==> config.mk <==
export PLATFORM = asap7
export DESIGN_NAME = game_io_regbank
export DESIGN_NICKNAME = d
export VERILOG_FILES = /design/src/rtl/game_io_regbank_pkg.sv /design/src/rtl/game_io_regbank_sfx_pulse_stretcher.sv /design/src/rtl/game_io_regbank.sv
export SDC_FILE = /design/constraint.sdc
export NUM_CORES = 1
export LEC_CHECK = 0
export BUFFER_PORTS_ARGS = -buffer_cell BUFx2_ASAP7_75t_R
export CORE_ASPECT_RATIO = 2
export CORE_UTILIZATION = 40
export CORNER = BC
export CTS_CLUSTER_DIAMETER = 5
export DETAILED_ROUTE_END_ITERATION = 10
export SKIP_LAST_GASP = 1
export SYNTH_ARGS = -nofsm -noshare
export SYNTH_HDL_FRONTEND = slang
export SYNTH_HIERARCHICAL = 1
export SYNTH_MINIMUM_KEEP_SIZE = 0
export SYNTH_SLANG_ARGS = --single-unit
==> constraint.sdc <==
# times in ps, capacitances in fF
create_clock -name iClock -period 420 [get_ports iClock]
set_clock_uncertainty 5 [all_clocks]
set_input_delay 21 -clock iClock [delete_from_list [all_inputs] [get_ports iClock]]
set_output_delay 21 -clock iClock [all_outputs]
set_load 2 [all_outputs]
==> src/rtl/game_io_regbank_pkg.sv <==
// Shared constants for the game I/O register bank: register map, sound channel ids, hold defaults.
package game_io_regbank_pkg;

   localparam int REG_GAME_STATE = 0;
   localparam int REG_BIRD_Y     = 1;
   localparam int REG_SCORE      = 2;

   localparam int SFX_JUMP  = 0;
   localparam int SFX_SCORE = 1;
   localparam int SFX_DEATH = 2;

   localparam int DEFAULT_TRIG_HOLD = 64;

   typedef enum logic [1:0] {
      SFX_CH_JUMP  = 2'd0,
      SFX_CH_SCORE = 2'd1,
      SFX_CH_DEATH = 2'd2
   } sfx_ch_e;

   // The sound trigger port sits directly above the last general register.
   function automatic int sfx_addr(input int num_regs);
      return num_regs;
   endfunction

   function automatic int hold_cnt_w(input int hold);
      return $clog2(hold + 1);
   endfunction

endpackage

==> src/rtl/game_io_regbank_sfx_pulse_stretcher.sv <==
// One sound-effect channel: a load starts (or restarts) a pulse that stays high for HOLD cycles.
module sfx_pulse_stretcher
   import game_io_regbank_pkg::*;
#(
   parameter int HOLD = DEFAULT_TRIG_HOLD
) (
   input  logic iClock,
   input  logic iReset,
   input  logic iLoad,
   output logic oPulse
);

   localparam int CNT_W = hold_cnt_w(HOLD);

   logic [CNT_W-1:0] cnt;

   // oPulse mirrors (cnt != 0) but comes from its own flop so the output is glitch-free.
   always_ff @(posedge iClock or posedge iReset) begin
      if (iReset) begin
         cnt    <= '0;
         oPulse <= 1'b0;
      end else if (iLoad) begin
         cnt    <= CNT_W'(HOLD);
         oPulse <= 1'b1;
      end else begin
         if (cnt != '0) begin
            cnt <= cnt - CNT_W'(1);
         end
         oPulse <= (cnt > CNT_W'(1));
      end
   end

endmodule

==> src/rtl/game_io_regbank.sv <==
// Addressed processor write port feeding game registers and stretched sound triggers.
// Optional macro GAME_IO_SHADOW_COMMIT_EN: oRegs becomes a shadow committed on iFrameSync.
module game_io_regbank
   import game_io_regbank_pkg::*;
#(
   parameter int DATA_W    = 32,
   parameter int NUM_REGS  = 4,
   parameter int ADDR_W    = 3,
   parameter int NUM_SFX   = 3,
   parameter int TRIG_HOLD = DEFAULT_TRIG_HOLD
) (
   input  logic                         iClock,
   input  logic                         iReset,
   input  logic                         iWrEn,
   input  logic [ADDR_W-1:0]            iWrAddr,
   input  logic [DATA_W-1:0]            iWrData,
   input  logic [ADDR_W-1:0]            iRdAddr,
   output logic [DATA_W-1:0]            oRdData,
   input  logic                         iFrameSync,
   output logic [NUM_REGS*DATA_W-1:0]   oRegs,
   output logic [NUM_SFX-1:0]           oSfxTrig,
   output logic                         oWrErr
);

   localparam logic [ADDR_W-1:0] SFX_ADDR = ADDR_W'(sfx_addr(NUM_REGS));

   logic [DATA_W-1:0] live [NUM_REGS];
   logic [NUM_SFX-1:0] sfx_load;
   logic               sfx_wr;
   logic               sfx_bad;
   logic               unmapped_wr;
   logic [DATA_W-1:0]  rd_next;

   assign sfx_wr      = iWrEn && (iWrAddr == SFX_ADDR);
   assign sfx_bad     = sfx_wr && (iWrData >= DATA_W'(NUM_SFX));
   assign unmapped_wr = iWrEn && (iWrAddr > SFX_ADDR);

   for (genvar c = 0; c < NUM_SFX; c++) begin : g_sfx
      assign sfx_load[c] = sfx_wr && (iWrData == DATA_W'(c));

      sfx_pulse_stretcher #(
         .HOLD(TRIG_HOLD)
      ) u_stretch (
         .iClock (iClock),
         .iReset (iReset),
         .iLoad  (sfx_load[c]),
         .oPulse (oSfxTrig[c])
      );
   end

   always_ff @(posedge iClock or posedge iReset) begin
      if (iReset) begin
         for (int k = 0; k < NUM_REGS; k++) begin
            live[k] <= '0;
         end
      end else begin
         for (int k = 0; k < NUM_REGS; k++) begin
            if (iWrEn && (iWrAddr == ADDR_W'(k))) begin
               live[k] <= iWrData;
            end
         end
      end
   end

   always_ff @(posedge iClock or posedge iReset) begin
      if (iReset) begin
         oWrErr <= 1'b0;
      end else if (sfx_bad || unmapped_wr) begin
         oWrErr <= 1'b1;
      end
   end

   // Readback samples pre-edge state, so a same-cycle write returns the old value.
   always_comb begin
      rd_next = '0;
      for (int k = 0; k < NUM_REGS; k++) begin
         if (iRdAddr == ADDR_W'(k)) begin
            rd_next = live[k];
         end
      end
      if (iRdAddr == SFX_ADDR) begin
         rd_next = DATA_W'(oSfxTrig);
      end
   end

   always_ff @(posedge iClock or posedge iReset) begin
      if (iReset) begin
         oRdData <= '0;
      end else begin
         oRdData <= rd_next;
      end
   end

`ifdef GAME_IO_SHADOW_COMMIT_EN
   logic [DATA_W-1:0] shadow [NUM_REGS];

   // Commit takes the incoming write directly so a write on the sync cycle lands this frame.
   always_ff @(posedge iClock or posedge iReset) begin
      if (iReset) begin
         for (int k = 0; k < NUM_REGS; k++) begin
            shadow[k] <= '0;
         end
      end else if (iFrameSync) begin
         for (int k = 0; k < NUM_REGS; k++) begin
            if (iWrEn && (iWrAddr == ADDR_W'(k))) begin
               shadow[k] <= iWrData;
            end else begin
               shadow[k] <= live[k];
            end
         end
      end
   end

   for (genvar k = 0; k < NUM_REGS; k++) begin : g_out
      assign oRegs[k*DATA_W +: DATA_W] = shadow[k];
   end
`else
   wire unused_frame_sync = iFrameSync;

   for (genvar k = 0; k < NUM_REGS; k++) begin : g_out
      assign oRegs[k*DATA_W +: DATA_W] = live[k];
   end
`endif

endmodule

# After elaboration in Yosys (flattened, before gate mapping)
# Cells that the tools add are included.
# Widths: inputs -> output; s select.
# word_totals
regBits,185
latch_bits,0
ram_bits,0
romBits,0
inputBits,42
output_inout_bits,164
elab_cells,64
memories,0
# classes
add_sub_neg,3
multipliers,0
div_mod_pow,0
magnitude_cmp,5
n_eq_ne,10
shift,0
n_mux,14
bitwise,0
n_reduce_logical,20
# op_table
op,count
$mux 32,5
$mux 7,6
$eq 32x1->1 const B,1
$eq 32x2->1 const B,1
$ge 32x2->1 const B,1
$logic_not 32->1,1
$gt 7x1->1 const B,3
$reduce_bool 7->1,3
$sub 7x1->7 const B,3
$eq 3x2->1 const B,4
$logic_and 1x1->1,10
$eq 3x1->1 const B,2
$eq 3x3->1 const B,2
$logic_not 3->1,2
$reduce_bool 2->1,3
$gt 3x3->1 const B,1
$mux 1,3
$logic_or 1x1->1,1

# Longest topological paths before layout
# Gate-level depths: netlist of the first run.
# depth
word_depth,6
depth_mapped,7

# Modules after synthesis
# Netlist of the first run, hierarchy kept.
# modules_own_cells
mod,n_inst,cells_per_inst,area_per_inst_um2,seq_area_each_um2
game_io_regbank,1,735,108.373,61.032
sfx_pulse_stretcher,3,35,5.497,3.033

# Least setup slack after synthesis of the first run
# OpenSTA, ideal clock, no wires.
# synth_timing
path_kind,in2reg
from,input port iWrData[19]
to,register g_sfx[0].u_stretch.oPulse
arrival_time_ps,172.7
required_ps,400.4
setup_slack_ps,227.6
path_stages,7
path_buffers,0
cell_sequence,OR4x1 > OR5x1 > OR4x2 > NOR3x1 > INVx1 > AND5x1 > INVx1
# synth_via
elab_chain_cells,3
# synth_rtl
item,line_no,source
start: declaration,game_io_regbank.sv:16,"input logic [DATA_W-1:0] iWrData,"
$logic_not 32->1,game_io_regbank.sv:39,assign sfx_load[c] = sfx_wr && (iWrData == DATA_W'(c));
$logic_and 1x1->1,game_io_regbank.sv:39,
net sfx_load[0],game_io_regbank.sv:28,logic [NUM_SFX-1:0] sfx_load;
$mux 1,game_io_regbank_sfx_pulse_stretcher.sv:22,end else if (iLoad) begin
end signal: assignment,game_io_regbank_sfx_pulse_stretcher.sv:29,oPulse <= (cnt > CNT_W'(1));
end: declaration,game_io_regbank_sfx_pulse_stretcher.sv:10,output logic oPulse
# The timed path passes the listed nets, and every way through them passes these cells.
# A chain may end at the register's enable or synchronous reset.

# Worst setup path after layout of the first run
# layout_timing
from,input port iRdAddr[2]
to,register oRdData[10]
# layout_via
elab_chain_cells,6
word_cells_on_any_way,10
# layout_rtl
item,line_no,source
start: declaration,game_io_regbank.sv:17,"input logic [ADDR_W-1:0] iRdAddr,"
$logic_not 3->1,game_io_regbank.sv:77,if (iRdAddr == ADDR_W'(k)) begin
$mux 32 (4 in series),game_io_regbank.sv:77,
$mux 32 *,game_io_regbank.sv:81,if (iRdAddr == SFX_ADDR) begin
net rd_next[10],game_io_regbank.sv:32,logic [DATA_W-1:0] rd_next;
end signal: assignment,game_io_regbank.sv:90,oRdData <= rd_next;
end: declaration,game_io_regbank.sv:18,"output logic [DATA_W-1:0] oRdData,"
# Mark *: on every way through the listed nets, which the timed path passes. The rest lies on a longest branch.

==> impl_metrics.py, run 1 <==
metrics = {
    "status": {
        "status": "finished, final reports clean",
    },
    "setup_path": {
        "worst_path_largest_cell_delay_ps": 99,
        "critPathCaptureType": "flip-flop",
        "timing.critical_path.buf_inv": 3,
        "crit_path_top_delay_cell": "AND3x1",
        "path_max_fanout": 32,
        "critical_path.reg2reg.startpoint": "g_sfx[1].u_stretch/cnt[0]",
        "setup.worst_path.class": "in -> reg",
        "crit_chain": "BUFx2 > BUFx2 > INVx1 > AND3x1 > AO32x1 > AO221x1",
        "reg2reg_setup_slack_ps": 262,
        "r2r-end": "g_sfx[1].u_stretch/cnt[5]",
        "r2r_worst_path_depth": 3,
        "worstSetupStartpointType": "primary input",
        "critical_path.top_delay_family": "simple AND/OR/NAND/NOR gates",
        "critPathRequiredTime_ps": 456,
        "critical_path.most_common_cell": "BUFx2",
        "critPathArrivalTime_ps": 259,
    },
    "pwr": {
        "power.combinational.fraction": 0.273,
        "swShare": 0.312,
        "power.leakage_nw": 80.7,
        "switchingPower_uw": 637,
        "power.sequential.fraction": 0.389,
        "power_mw": 2.04,
        "p_int_mw": 1.41,
        "power.ir.vdd_worst_uv": 3620,
        "areal_power_density_over_the_cells_nw_per_um2": 12300,
        "power_frac_clock": 0.338,
    },
    "detailed_routing": {
        "detailed_route_via_count": 9650,
        "dr.max_layer_used": "M5",
        "m2_routed_wirelength_after_detailed_routing_um": 1200,
        "remaining_drc_errors": 0,
        "drt-wirelength-per-cell_um": 2.05,
        "drtPass1Iterations": 4,
        "post_drt_via_cell_ratio": 6.33,
        "routed_wl_um": 3120,
        "length_of_routed_m4_wiring_um": 365,
        "initial_drt_markers": 286,
        "ant_nets": 0,
        "m3_length_um": 1470,
    },
    "synthesis": {
        "yosys.cell_types.count": 27,
        "synth_seq_cells": 185,
        "ys_seq_area_frac": 0.562,
        "synth_cell_area_um2": 125,
        "yosysWarnings": 35,
        "syn-instance-count": 840,
        "syn_avg_cell_area_um2": 0.149,
    },
    "global_routing": {
        "overflow": 0,
        "grt_pass1_vias": 8766,
        "maximum_number_of_pins_on_one_net_before_global_route_repair": 67,
        "grt_util_all_layers": 0.0970,
        "wire_length_of_the_first_global_routing_pass_um": 4790,
    },
    "cts": {
        "cts_sinks": 185,
        "cts_hold_buffers": 118,
        "cts_tree": "done",
        "cts_resized": 0,
        "cts_buffer_depth": 2,
        "clkTransAtPathRegs_ps": 11,
        "clock_tree.htree_level_count": 4,
        "cts_setup_buffers": 0,
        "clk_latency_ps": 62,
        "clock-root-buffer": "BUFx8",
        "cts_buffers": 17,
    },
    "sta": {
        "finalHoldViolations": 0,
        "timing.fmax_mhz": 4480,
        "rsz0062_at_grt": "false",
        "max_slew_vio_count": 0,
        "worst_slew_margin_rel": 0.225,
        "min_period_ps": 223,
        "worst-slew-pin-transition_ps": 248,
        "finalCritPeriodShare": 0.531,
        "setup-tns-final_ps": 0,
        "setup_violations": 0,
    },
    "die": {
        "die_width_um": 14.5,
        "boundaryPins": 206,
        "die_height_um": 27.0,
        "die-area_um2": 391,
        "core_region_area_um2": 309,
        "start_util": 0.405,
        "row_count": 92,
    },
    "placement": {
        "port-buffer-count": 204,
        "detailed_place.area_um2": 150,
        "weighted_congestion_at_the_end_of_routability_driven_global_placement": 0.570,
        "detail_placement_hpwl_um": 2040,
    },
    "final_layout": {
        "nNetsFinal": 1370,
        "final_util": 0.538,
        "n_antenna_cell": 0,
        "stdcell_area_um2": 166,
        "drive_gt1_frac": 0.400,
        "area_growth_syn_to_layout_pct": 33.0,
    },
    "min_path": {
        "hold_path.startpoint": "iRdAddr[1]",
        "instance_count_along_the_most_critical_hold_path": 4,
        "timing.hold.worst_endpoint": "oRdData[1]",
        "worst_hold_path_type": "in -> reg",
    },
    "job": {
        "timing.max_cap.violations": 0,
    },
}
[layer usage]
metal | vias to the layer above | global-route usage
M3 | 660 | 0.183
M2 | 5416 | 0.232
M1 | 3504 | -
M7 | - | 0
M4 | 70 | 0.0395
M6 | 0 | 0
M5 | 0 | 0.0258
[cells in the final DEF, fill, tap and decap left out, types with 4 or more instances in the layout]
cell	instances
BUFx2	330
INVx1	188
DFFASRHQNx1	185
TIEHIx1	185
OA21x2	139
NAND2x1	130
AO221x1	32
AO32x1	30
BUFx16f	16
AND3x1	14
AND2x2	12
AOI21x1	9
INVx3	7
XNOR2x2	6
OR4x2	5
OR4x1	5
NOR2x1	5
OA211x2	5
AO21x1	4
[synth_stat cells]
cell         count  share of area
TIEHIx1          4         0.0014
AND5x1           3         0.0028
OR4x2            1        0.00093
AND3x1          14         0.0098
OA211x2          5         0.0047
AND2x2          12         0.0084
OR5x1            3         0.0028
BUFx3           12         0.0084
NOR3x1           2         0.0026
AO221x1         32          0.037
INVx1          189          0.066
AND4x2           3         0.0028
DFFASRHQNx1    185           0.56
AOI21x1          9         0.0084
AO21x1           4         0.0028
OR4x1            9         0.0074
OR2x2            1        0.00070
AO32x1          30          0.028
NAND2x1        130          0.091
AND4x1           3         0.0025
OAI21x1          3         0.0028
BUFx4f           1        0.00093
NOR2x1           5         0.0035
BUFx2           32          0.019
OR3x1            3         0.0021
XNOR2x2          6         0.0077
OA21x2         139           0.11
[per-stage QoR]
| step | worst slack [ps] | instances | hold WS, ps |
|---|---|---|---|
| floorplan | 91.7 | 1021 | 13.3 |
| global placement | 159 | 1368 | 34.2 |
| detailed placement | 160 | 1368 | 33.9 |
| CTS | 206 | 1518 | 0.0144 |
| global route | 196 | 1525 | 0.262 |
| finish | 197 | 1525 | 1.52 |
[tightest hold or removal path, delay by kind of cell]
kind                   cells  cell delay (ps)
AO/OA/AOI/OAI              2               30
buffers and inverters      1               15
AND/OR/NAND/NOR            1               12
[area by class of cell]
class | count | area [um2]
clock inverter | 13 | 1.33
inverter | 189 | 8.30
multi-input combinational | 417 | 42.9
tap | 184 | 5.37
sequential | 185 | 70.1
fill | 1644 | 142
tie | 185 | 8.09
timing repair buffer | 333 | 24.4
clock buffer | 19 | 5.61
[worst max-delay path by stage]
stage                from  slack [ps]           to  cells past startpoint
2_1_floorplan      iReset          92   oRdData[0]                      1
3_3_place_gp   iRdAddr[2]         159  oRdData[17]                      5
6_report       iRdAddr[2]         197  oRdData[10]                      6
5_1_grt        iRdAddr[2]         196  oRdData[17]                      6
3_5_place_dp   iRdAddr[2]         160  oRdData[17]                      5
4_1_cts        iRdAddr[2]         206   oRdData[0]                      6
[flip-flops by register name, summed over array words and instances, names as in the netlist]
signal / cells
g_sfx.u_stretch/cnt: 21
oRegs: 128
g_sfx.u_stretch/oPulse: 3
oRdData: 32
oWrErr: 1
[power groups by stage]
| stage | combinational, mW | clock (mW) | sequential (mW) |
|---|---|---|---|
| floorplan | 0.350 | 0 | 0.805 |
| global placement | 0.517 | 0 | 0.805 |
| detailed placement | 0.519 | 0 | 0.805 |
| CTS | 0.558 | 0.701 | 0.795 |
| global route | 0.587 | 0.721 | 0.800 |
| finish | 0.558 | 0.691 | 0.795 |
[cell families after synthesis]
kind of cell / count (synthesis) / synth area share
other: 4 / 0.00140
buffers and inverters: 234 / 0.0942
AO/OA/AOI/OAI: 222 / 0.198
AND/OR/NAND/NOR: 189 / 0.137
XOR/XNOR: 6 / 0.00771
flip-flops: 185 / 0.562
Power figures use the tool's default switching activity.
==> inputs of run 2 (changes only) <==
- ABC_AREA: default -> 1
- clock period: 420 -> 230 ps (I/O delays scaled with it)
==> run 2 against run 1 <==
Combinational power is 61% higher. Via count is 1.0% higher. Final area rose by 4.5%. Worst hold slack improved by 0.49 ps. Area after synthesis up 7.0%. Worst setup slack worse by 130 ps. Critical path depth is 2 higher. Global-route usage hardly changed. Final cell count up 7.1%. Clock-buffer cell count is 3 higher.
==> impl_metrics.py, run 2 <==
metrics = {
    "cts": {
        "clk_latency_ps": 62,
        "cts_buffer_depth": 2,
        "clock_tree.htree_level_count": 4,
        "clock-root-buffer": "BUFx8",
        "cts_resized": 0,
        "cts_setup_buffers": 0,
        "cts_sinks": 185,
        "cts_tree": "done",
        "cts_buffers": 17,
        "cts_hold_buffers": 80,
        "clkTransAtPathRegs_ps": 12,
    },
    "synthesis": {
        "synth.largest_area_cell": "DFFASRHQNx1",
        "synth.most_common_cell": "INVx1",
        "synth_cell_area_um2": 134,
        "synth_top_flop_cell": "DFFASRHQNx1",
        "ys_seq_area_frac": 0.525,
        "syn_avg_cell_area_um2": 0.138,
        "fraction_of_synthesis_flops_using_an_asynchronous_set_or_reset_pin": 1.00,
        "yosysWarnings": 35,
        "synthTopCellsByArea": "DFFASRHQNx1, NOR2x1, AO21x1, INVx1, AO22x1",
        "syn-instance-count": 966,
        "yosysTopAreaCellShare": 0.525,
        "yosys.cell_types.count": 28,
        "yosys-top-cells-count": "INVx1, NOR2x1, DFFASRHQNx1",
        "synth_seq_cells": 185,
    },
    "global_routing": {
        "grt_util_all_layers": 0.0974,
        "wire_length_of_the_first_global_routing_pass_um": 5010,
        "overflow": 0,
        "maximum_number_of_pins_on_one_net_before_global_route_repair": 65,
        "grt_pass1_vias": 9191,
    },
    "placement": {
        "detail_placement_hpwl_um": 2330,
        "port-buffer-count": 204,
        "weighted_congestion_at_the_end_of_routability_driven_global_placement": 0.558,
    },
    "die": {
        "row_count": 95,
        "boundaryPins": 206,
        "start_util": 0.405,
        "die_height_um": 27.8,
        "core_region_area_um2": 330,
        "die-area_um2": 416,
        "die_width_um": 14.9,
    },
    "final_layout": {
        "total_area_of_multi_input_combinational_cells_um2": 49.1,
        "fillers": 1869,
        "largest_register_ffs": 128,
        "n_antenna_cell": 0,
        "area_growth_syn_to_layout_pct": 29.9,
        "drive_gt1_frac": 0.281,
        "final_util": 0.527,
        "commonest_non_fill_non_tap_cell_in_the_layout": "BUFx2",
        "nNetsFinal": 1475,
        "mostFrequentLayoutCells": "BUFx2, INVx1, NOR2x1",
        "seqCellArea_um2": 70.1,
    },
    "setup_path": {
        "setup.worst_path.start": "iWrAddr[1]",
        "critPathCaptureType": "flip-flop",
        "critical_path.reg2reg.startpoint": "g_sfx[2].u_stretch/cnt[0]",
        "worstSetupStartpointType": "primary input",
        "critPathRequiredTime_ps": 267,
        "setup.worst_path.class": "in -> reg",
        "path_max_fanout": 64,
        "critPathArrivalTime_ps": 198,
    },
    "detailed_routing": {
        "initial_drt_markers": 201,
        "routed_wl_um": 3270,
        "m2_routed_wirelength_after_detailed_routing_um": 1190,
        "ant_nets": 0,
        "remaining_drc_errors": 0,
        "detailed_route_via_count": 9747,
        "length_of_routed_m4_wiring_um": 255,
        "drtPass1Iterations": 4,
        "dr.max_layer_used": "M5",
        "post_drt_via_cell_ratio": 5.97,
        "m3_length_um": 1720,
        "drt-wirelength-per-cell_um": 2.00,
    },
    "job": {
        "timing.max_cap.violations": 0,
    },
    "pwr": {
        "power.leakage_nw": 78.0,
        "areal_power_density_over_the_cells_nw_per_um2": 19900,
        "power_mw": 3.45,
        "power.ir.vdd_worst_uv": 6940,
    },
    "status": {
        "status": "finished, final reports clean",
    },
    "sta": {
        "setup_violations": 0,
        "timing.fmax_mhz": 6190,
        "worst-slew-pin-transition_ps": 151,
        "worst_slew_margin_rel": 0.527,
        "setup-tns-final_ps": 0,
        "rsz0062_at_grt": "false",
        "finalHoldViolations": 0,
        "min_period_ps": 162,
        "max_slew_vio_count": 0,
        "finalCritPeriodShare": 0.703,
    },
    "min_path": {
        "hold_path.startpoint": "iRdAddr[1]",
        "worst_hold_path_type": "in -> reg",
    },
}
## run 2: changes by cell type after synthesis, moves of 32 or more
cell,previous run,this run
NOR2x1,5,187
OA21x2,139,0
AO21x1,4,159
NAND2x1,130,22
INVx1,189,225
AO221x1,32,0
## run 2: cell type report
type,instances,share of cell area
Inverter,230,0.0591
Multi-Input combinational cell,509,0.283
Clock inverter,8,0.00529
Clock buffer,22,0.0364
Sequential cell,185,0.404
Tie cell,185,0.0466
Tap cell,190,0.0319
Timing Repair Buffer,305,0.133
## run 2: logic make-up after synthesis
logic type	after synthesis	share of synthesized area
AOI/OAI and AO/OA	206	0.151
xor gates and xnor gates	12	0.0144
buffers and inverters	268	0.106
DFF	185	0.525
other	4	0.00131
and+or+nand+nor	291	0.202
## run 2: layer usage
layer | GRT usage | up-vias
M1 | - | 3672
M2 | 0.203 | 5487
M3 | 0.217 | 492
M4 | 0.0288 | 96
M5 | 0.0249 | 0
M6 | 0 | 0
M7 | 0 | -
## run 2: worst max-delay path, stage by stage
cell,delay [ps]
BUFx2,10
BUFx2,12
BUFx2,17
INVx1,13
OR4x2,33
BUFx6f,24
NOR2x1,18
AO21x1,15
## run 2: worst paths after layout
check / to / slack, ps / cells after the start
max: oRegs[64] / 68 / 8
min in group asynchronous: g_sfx[0].u_stretch/oPulse / 12 / 6
max reg2reg: g_sfx[2].u_stretch/cnt[4] / 78 / 4
min: oRdData[0] / 2 / 6
max in group asynchronous: oRdData[19] / 120 / 7
min reg2reg: oRegs[84] / 45 / 2
## run 2: stage by stage
stage	std cells	hold WS (ps)	area, um2	setup WS, ps
floorplan	1147	3.77	142	67.3
global placement	1523	26.7	160	40.5
detailed placement	1523	26.3	160	39.3
CTS	1633	0.0211	174	69.0
global route	1634	1.86	174	64.7
finish	1634	2.01	174	68.3
## run 2: power by group
group	internal (mW)	switching, mW
registers	1.16	0.0644
logic	0.386	0.512
clock network	0.807	0.515
total	2.36	1.09
==> inputs of run 3 (changes only) <==
- clock period: 230 -> 146 ps (I/O delays scaled with it)
==> run 3 against run 2 <==
The run now ends with hold timing, setup timing unresolved. Utilization rose by 4.0 points. Sequential share of layout area is 2.8 points lower. Global-route usage is 0.19 points higher. Critical path type is now reg -> out. Largest power group unchanged. Highest routed layer unchanged.
==> impl_metrics.py, run 3 (synthesis gave the netlist of run 2 again) <==
metrics = {
    "final_layout": {
        "n_antenna_cell": 0,
        "mostFrequentLayoutCells": "BUFx2, NOR2x1, DFFASRHQNx1, TIEHIx1, BUFx3",
        "final_util": 0.566,
        "commonest_non_fill_non_tap_cell_in_the_layout": "BUFx2",
        "nNetsFinal": 1589,
        "largest_register_ffs": 128,
        "drive_gt1_frac": 0.383,
        "area_growth_syn_to_layout_pct": 39.7,
    },
    "pwr": {
        "power_mw": 5.82,
        "areal_power_density_over_the_cells_nw_per_um2": 31200,
        "power.ir.vdd_worst_uv": 12300,
        "p_int_mw": 4.01,
        "power.sequential.fraction": 0.337,
        "power.combinational.fraction": 0.295,
        "power_frac_clock": 0.367,
        "power.leakage_nw": 92.4,
        "swShare": 0.311,
        "switchingPower_mw": 1.81,
    },
    "detailed_routing": {
        "drt-wirelength-per-cell_um": 1.94,
        "ant_nets": 0,
        "initial_drt_markers": 202,
        "post_drt_via_cell_ratio": 5.85,
        "detailed_route_via_count": 10200,
        "remaining_drc_errors": 0,
        "drtPass1Iterations": 4,
        "routed_wl_um": 3390,
    },
    "placement": {
        "detail_placement_hpwl_um": 2470,
        "weighted_congestion_at_the_end_of_routability_driven_global_placement": 0.567,
        "port-buffer-count": 204,
    },
    "status": {
        "status": "complete, but fails checks",
        "violations": "hold timing, setup timing",
    },
    "setup_path": {
        "r2r_worst_path_depth": 5,
        "setup.worst_path.class": "reg -> out",
        "worstSetupStartpointType": "flip-flop",
        "path_max_fanout": 2,
        "critPathCaptureType": "output port",
        "critPathRequiredTime_ps": 134,
        "critPathArrivalTime_ps": 138,
    },
    "die": {
        "start_util": 0.405,
        "die_height_um": 27.8,
        "boundaryPins": 206,
        "core_region_area_um2": 330,
        "die_width_um": 14.9,
        "row_count": 95,
        "die-area_um2": 416,
    },
    "cts": {
        "clk_latency_ps": 66,
        "cts_sinks": 185,
        "cts_buffers": 17,
        "cts_buffer_depth": 2,
        "clkTransAtPathRegs_ps": 14,
        "clock_tree.htree_level_count": 4,
        "cts_tree": "done",
        "clock-root-buffer": "BUFx8",
    },
    "sta": {
        "setup_slack_ps": -4.42,
        "hold-worst-slack_ps": -1.97,
        "worst_slew_margin_rel": 0.752,
        "worst-slew-pin-transition_ps": 79.2,
        "rsz0062_at_grt": "true",
        "min_period_ps": 150,
        "finalCritPeriodShare": 1.03,
        "max_slew_vio_count": 0,
        "timing.fmax_mhz": 6650,
        "setup_violations": 15,
        "finalHoldViolations": 7,
    },
    "global_routing": {
        "grt_pass1_vias": 9247,
        "grt_util_all_layers": 0.0993,
        "maximum_number_of_pins_on_one_net_before_global_route_repair": 51,
        "overflow": 0,
        "wire_length_of_the_first_global_routing_pass_um": 5070,
    },
    "job": {
        "timing.max_cap.violations": 0,
    },
    "min_path": {
        "worst_hold_path_type": "in -> reg",
        "instance_count_along_the_most_critical_hold_path": 5,
    },
}
run 3: cell types whose count changed in the layout (fill, tap and decap cells not counted), sizes merged:
cell / delta
BUF: +117
CKINVDC: -1
run 3: repair_timing:
| action | CTS | global route |
|---|---|---|
| resized for setup | 46 | 101 |
| endpoints found under the setup margin | 50 | 103 |
| cloned | 0 | 0 |
| hold endpoints to repair | 320 | 2 |
| pin swaps | 0 | 5 |
| setup buffers | 25 | 43 |
| hold buffers | 77 | 1 |
run 3: per-stage QoR:
stage                     setup slack (ps)  instances  TNS (ps)  cell area (um2)
after floorplan                     -0.623       1147     -1.87              142
after global placement               -37.1       1572     -1086              165
after detailed placement             -38.4       1572     -1240              165
after CTS                            -4.58       1706     -16.9              181
after global routing                 -8.40       1750      -122              187
final                                -4.42       1750     -32.9              187
run 3: per-layer routing:
metal | vias to the layer above | wire length, um | track usage | share of wire
M7 | - | 0 | 0 | 0
M3 | 565 | 1790 | 0.220 | 0.53
M1 | 3902 | - | - | -
M4 | 102 | 278 | 0.0295 | 0.082
M2 | 5677 | 1210 | 0.207 | 0.36
M6 | 0 | 0 | 0 | 0
M5 | 0 | 115 | 0.0261 | 0.034
run 3: path summary, 6_finish.rpt:
| path | to | start | slack [ps] |
|---|---|---|---|
| worst max register to register | g_sfx[1].u_stretch/cnt[5] | g_sfx[1].u_stretch/cnt[2] | 2 |
| max in group asynchronous | oRegs[66] | iReset | 65 |
| min in group asynchronous | g_sfx[1].u_stretch/cnt[5] | iReset | 1 |
| worst max-delay path | oRegs[4] | oRegs[4] | -4 |
| worst min register to register | oRdData[2] | oRegs[34] | 41 |
| worst min-delay path | oRdData[6] | iRdAddr[0] | -2 |
run 3: layout make-up:
class                   count  area [um2]
fillers                  1852         143
repair buffers            419        35.1
clock buffers              25        6.68
multi-input cells         509        49.1
flip-flops and latches    185        70.1
inverters                 230        11.4
tie cells                 185        8.09
well taps                 190        5.54
clock inverters             7       0.642
run 3: power groups by stage:
stage	clock network, mW	logic (mW)	registers (mW)
after global routing	2.21	1.80	1.98
after floorplan	0	0.884	1.96
after CTS	2.16	1.55	1.94
final	2.14	1.72	1.96
after global placement	0	1.40	1.96
after detailed placement	0	1.40	1.96
run 3: critical path, stage by stage, from the launching register on:
cell	delay (ps)
DFFASRHQNx1	44
INVx1	12
BUFx3	15
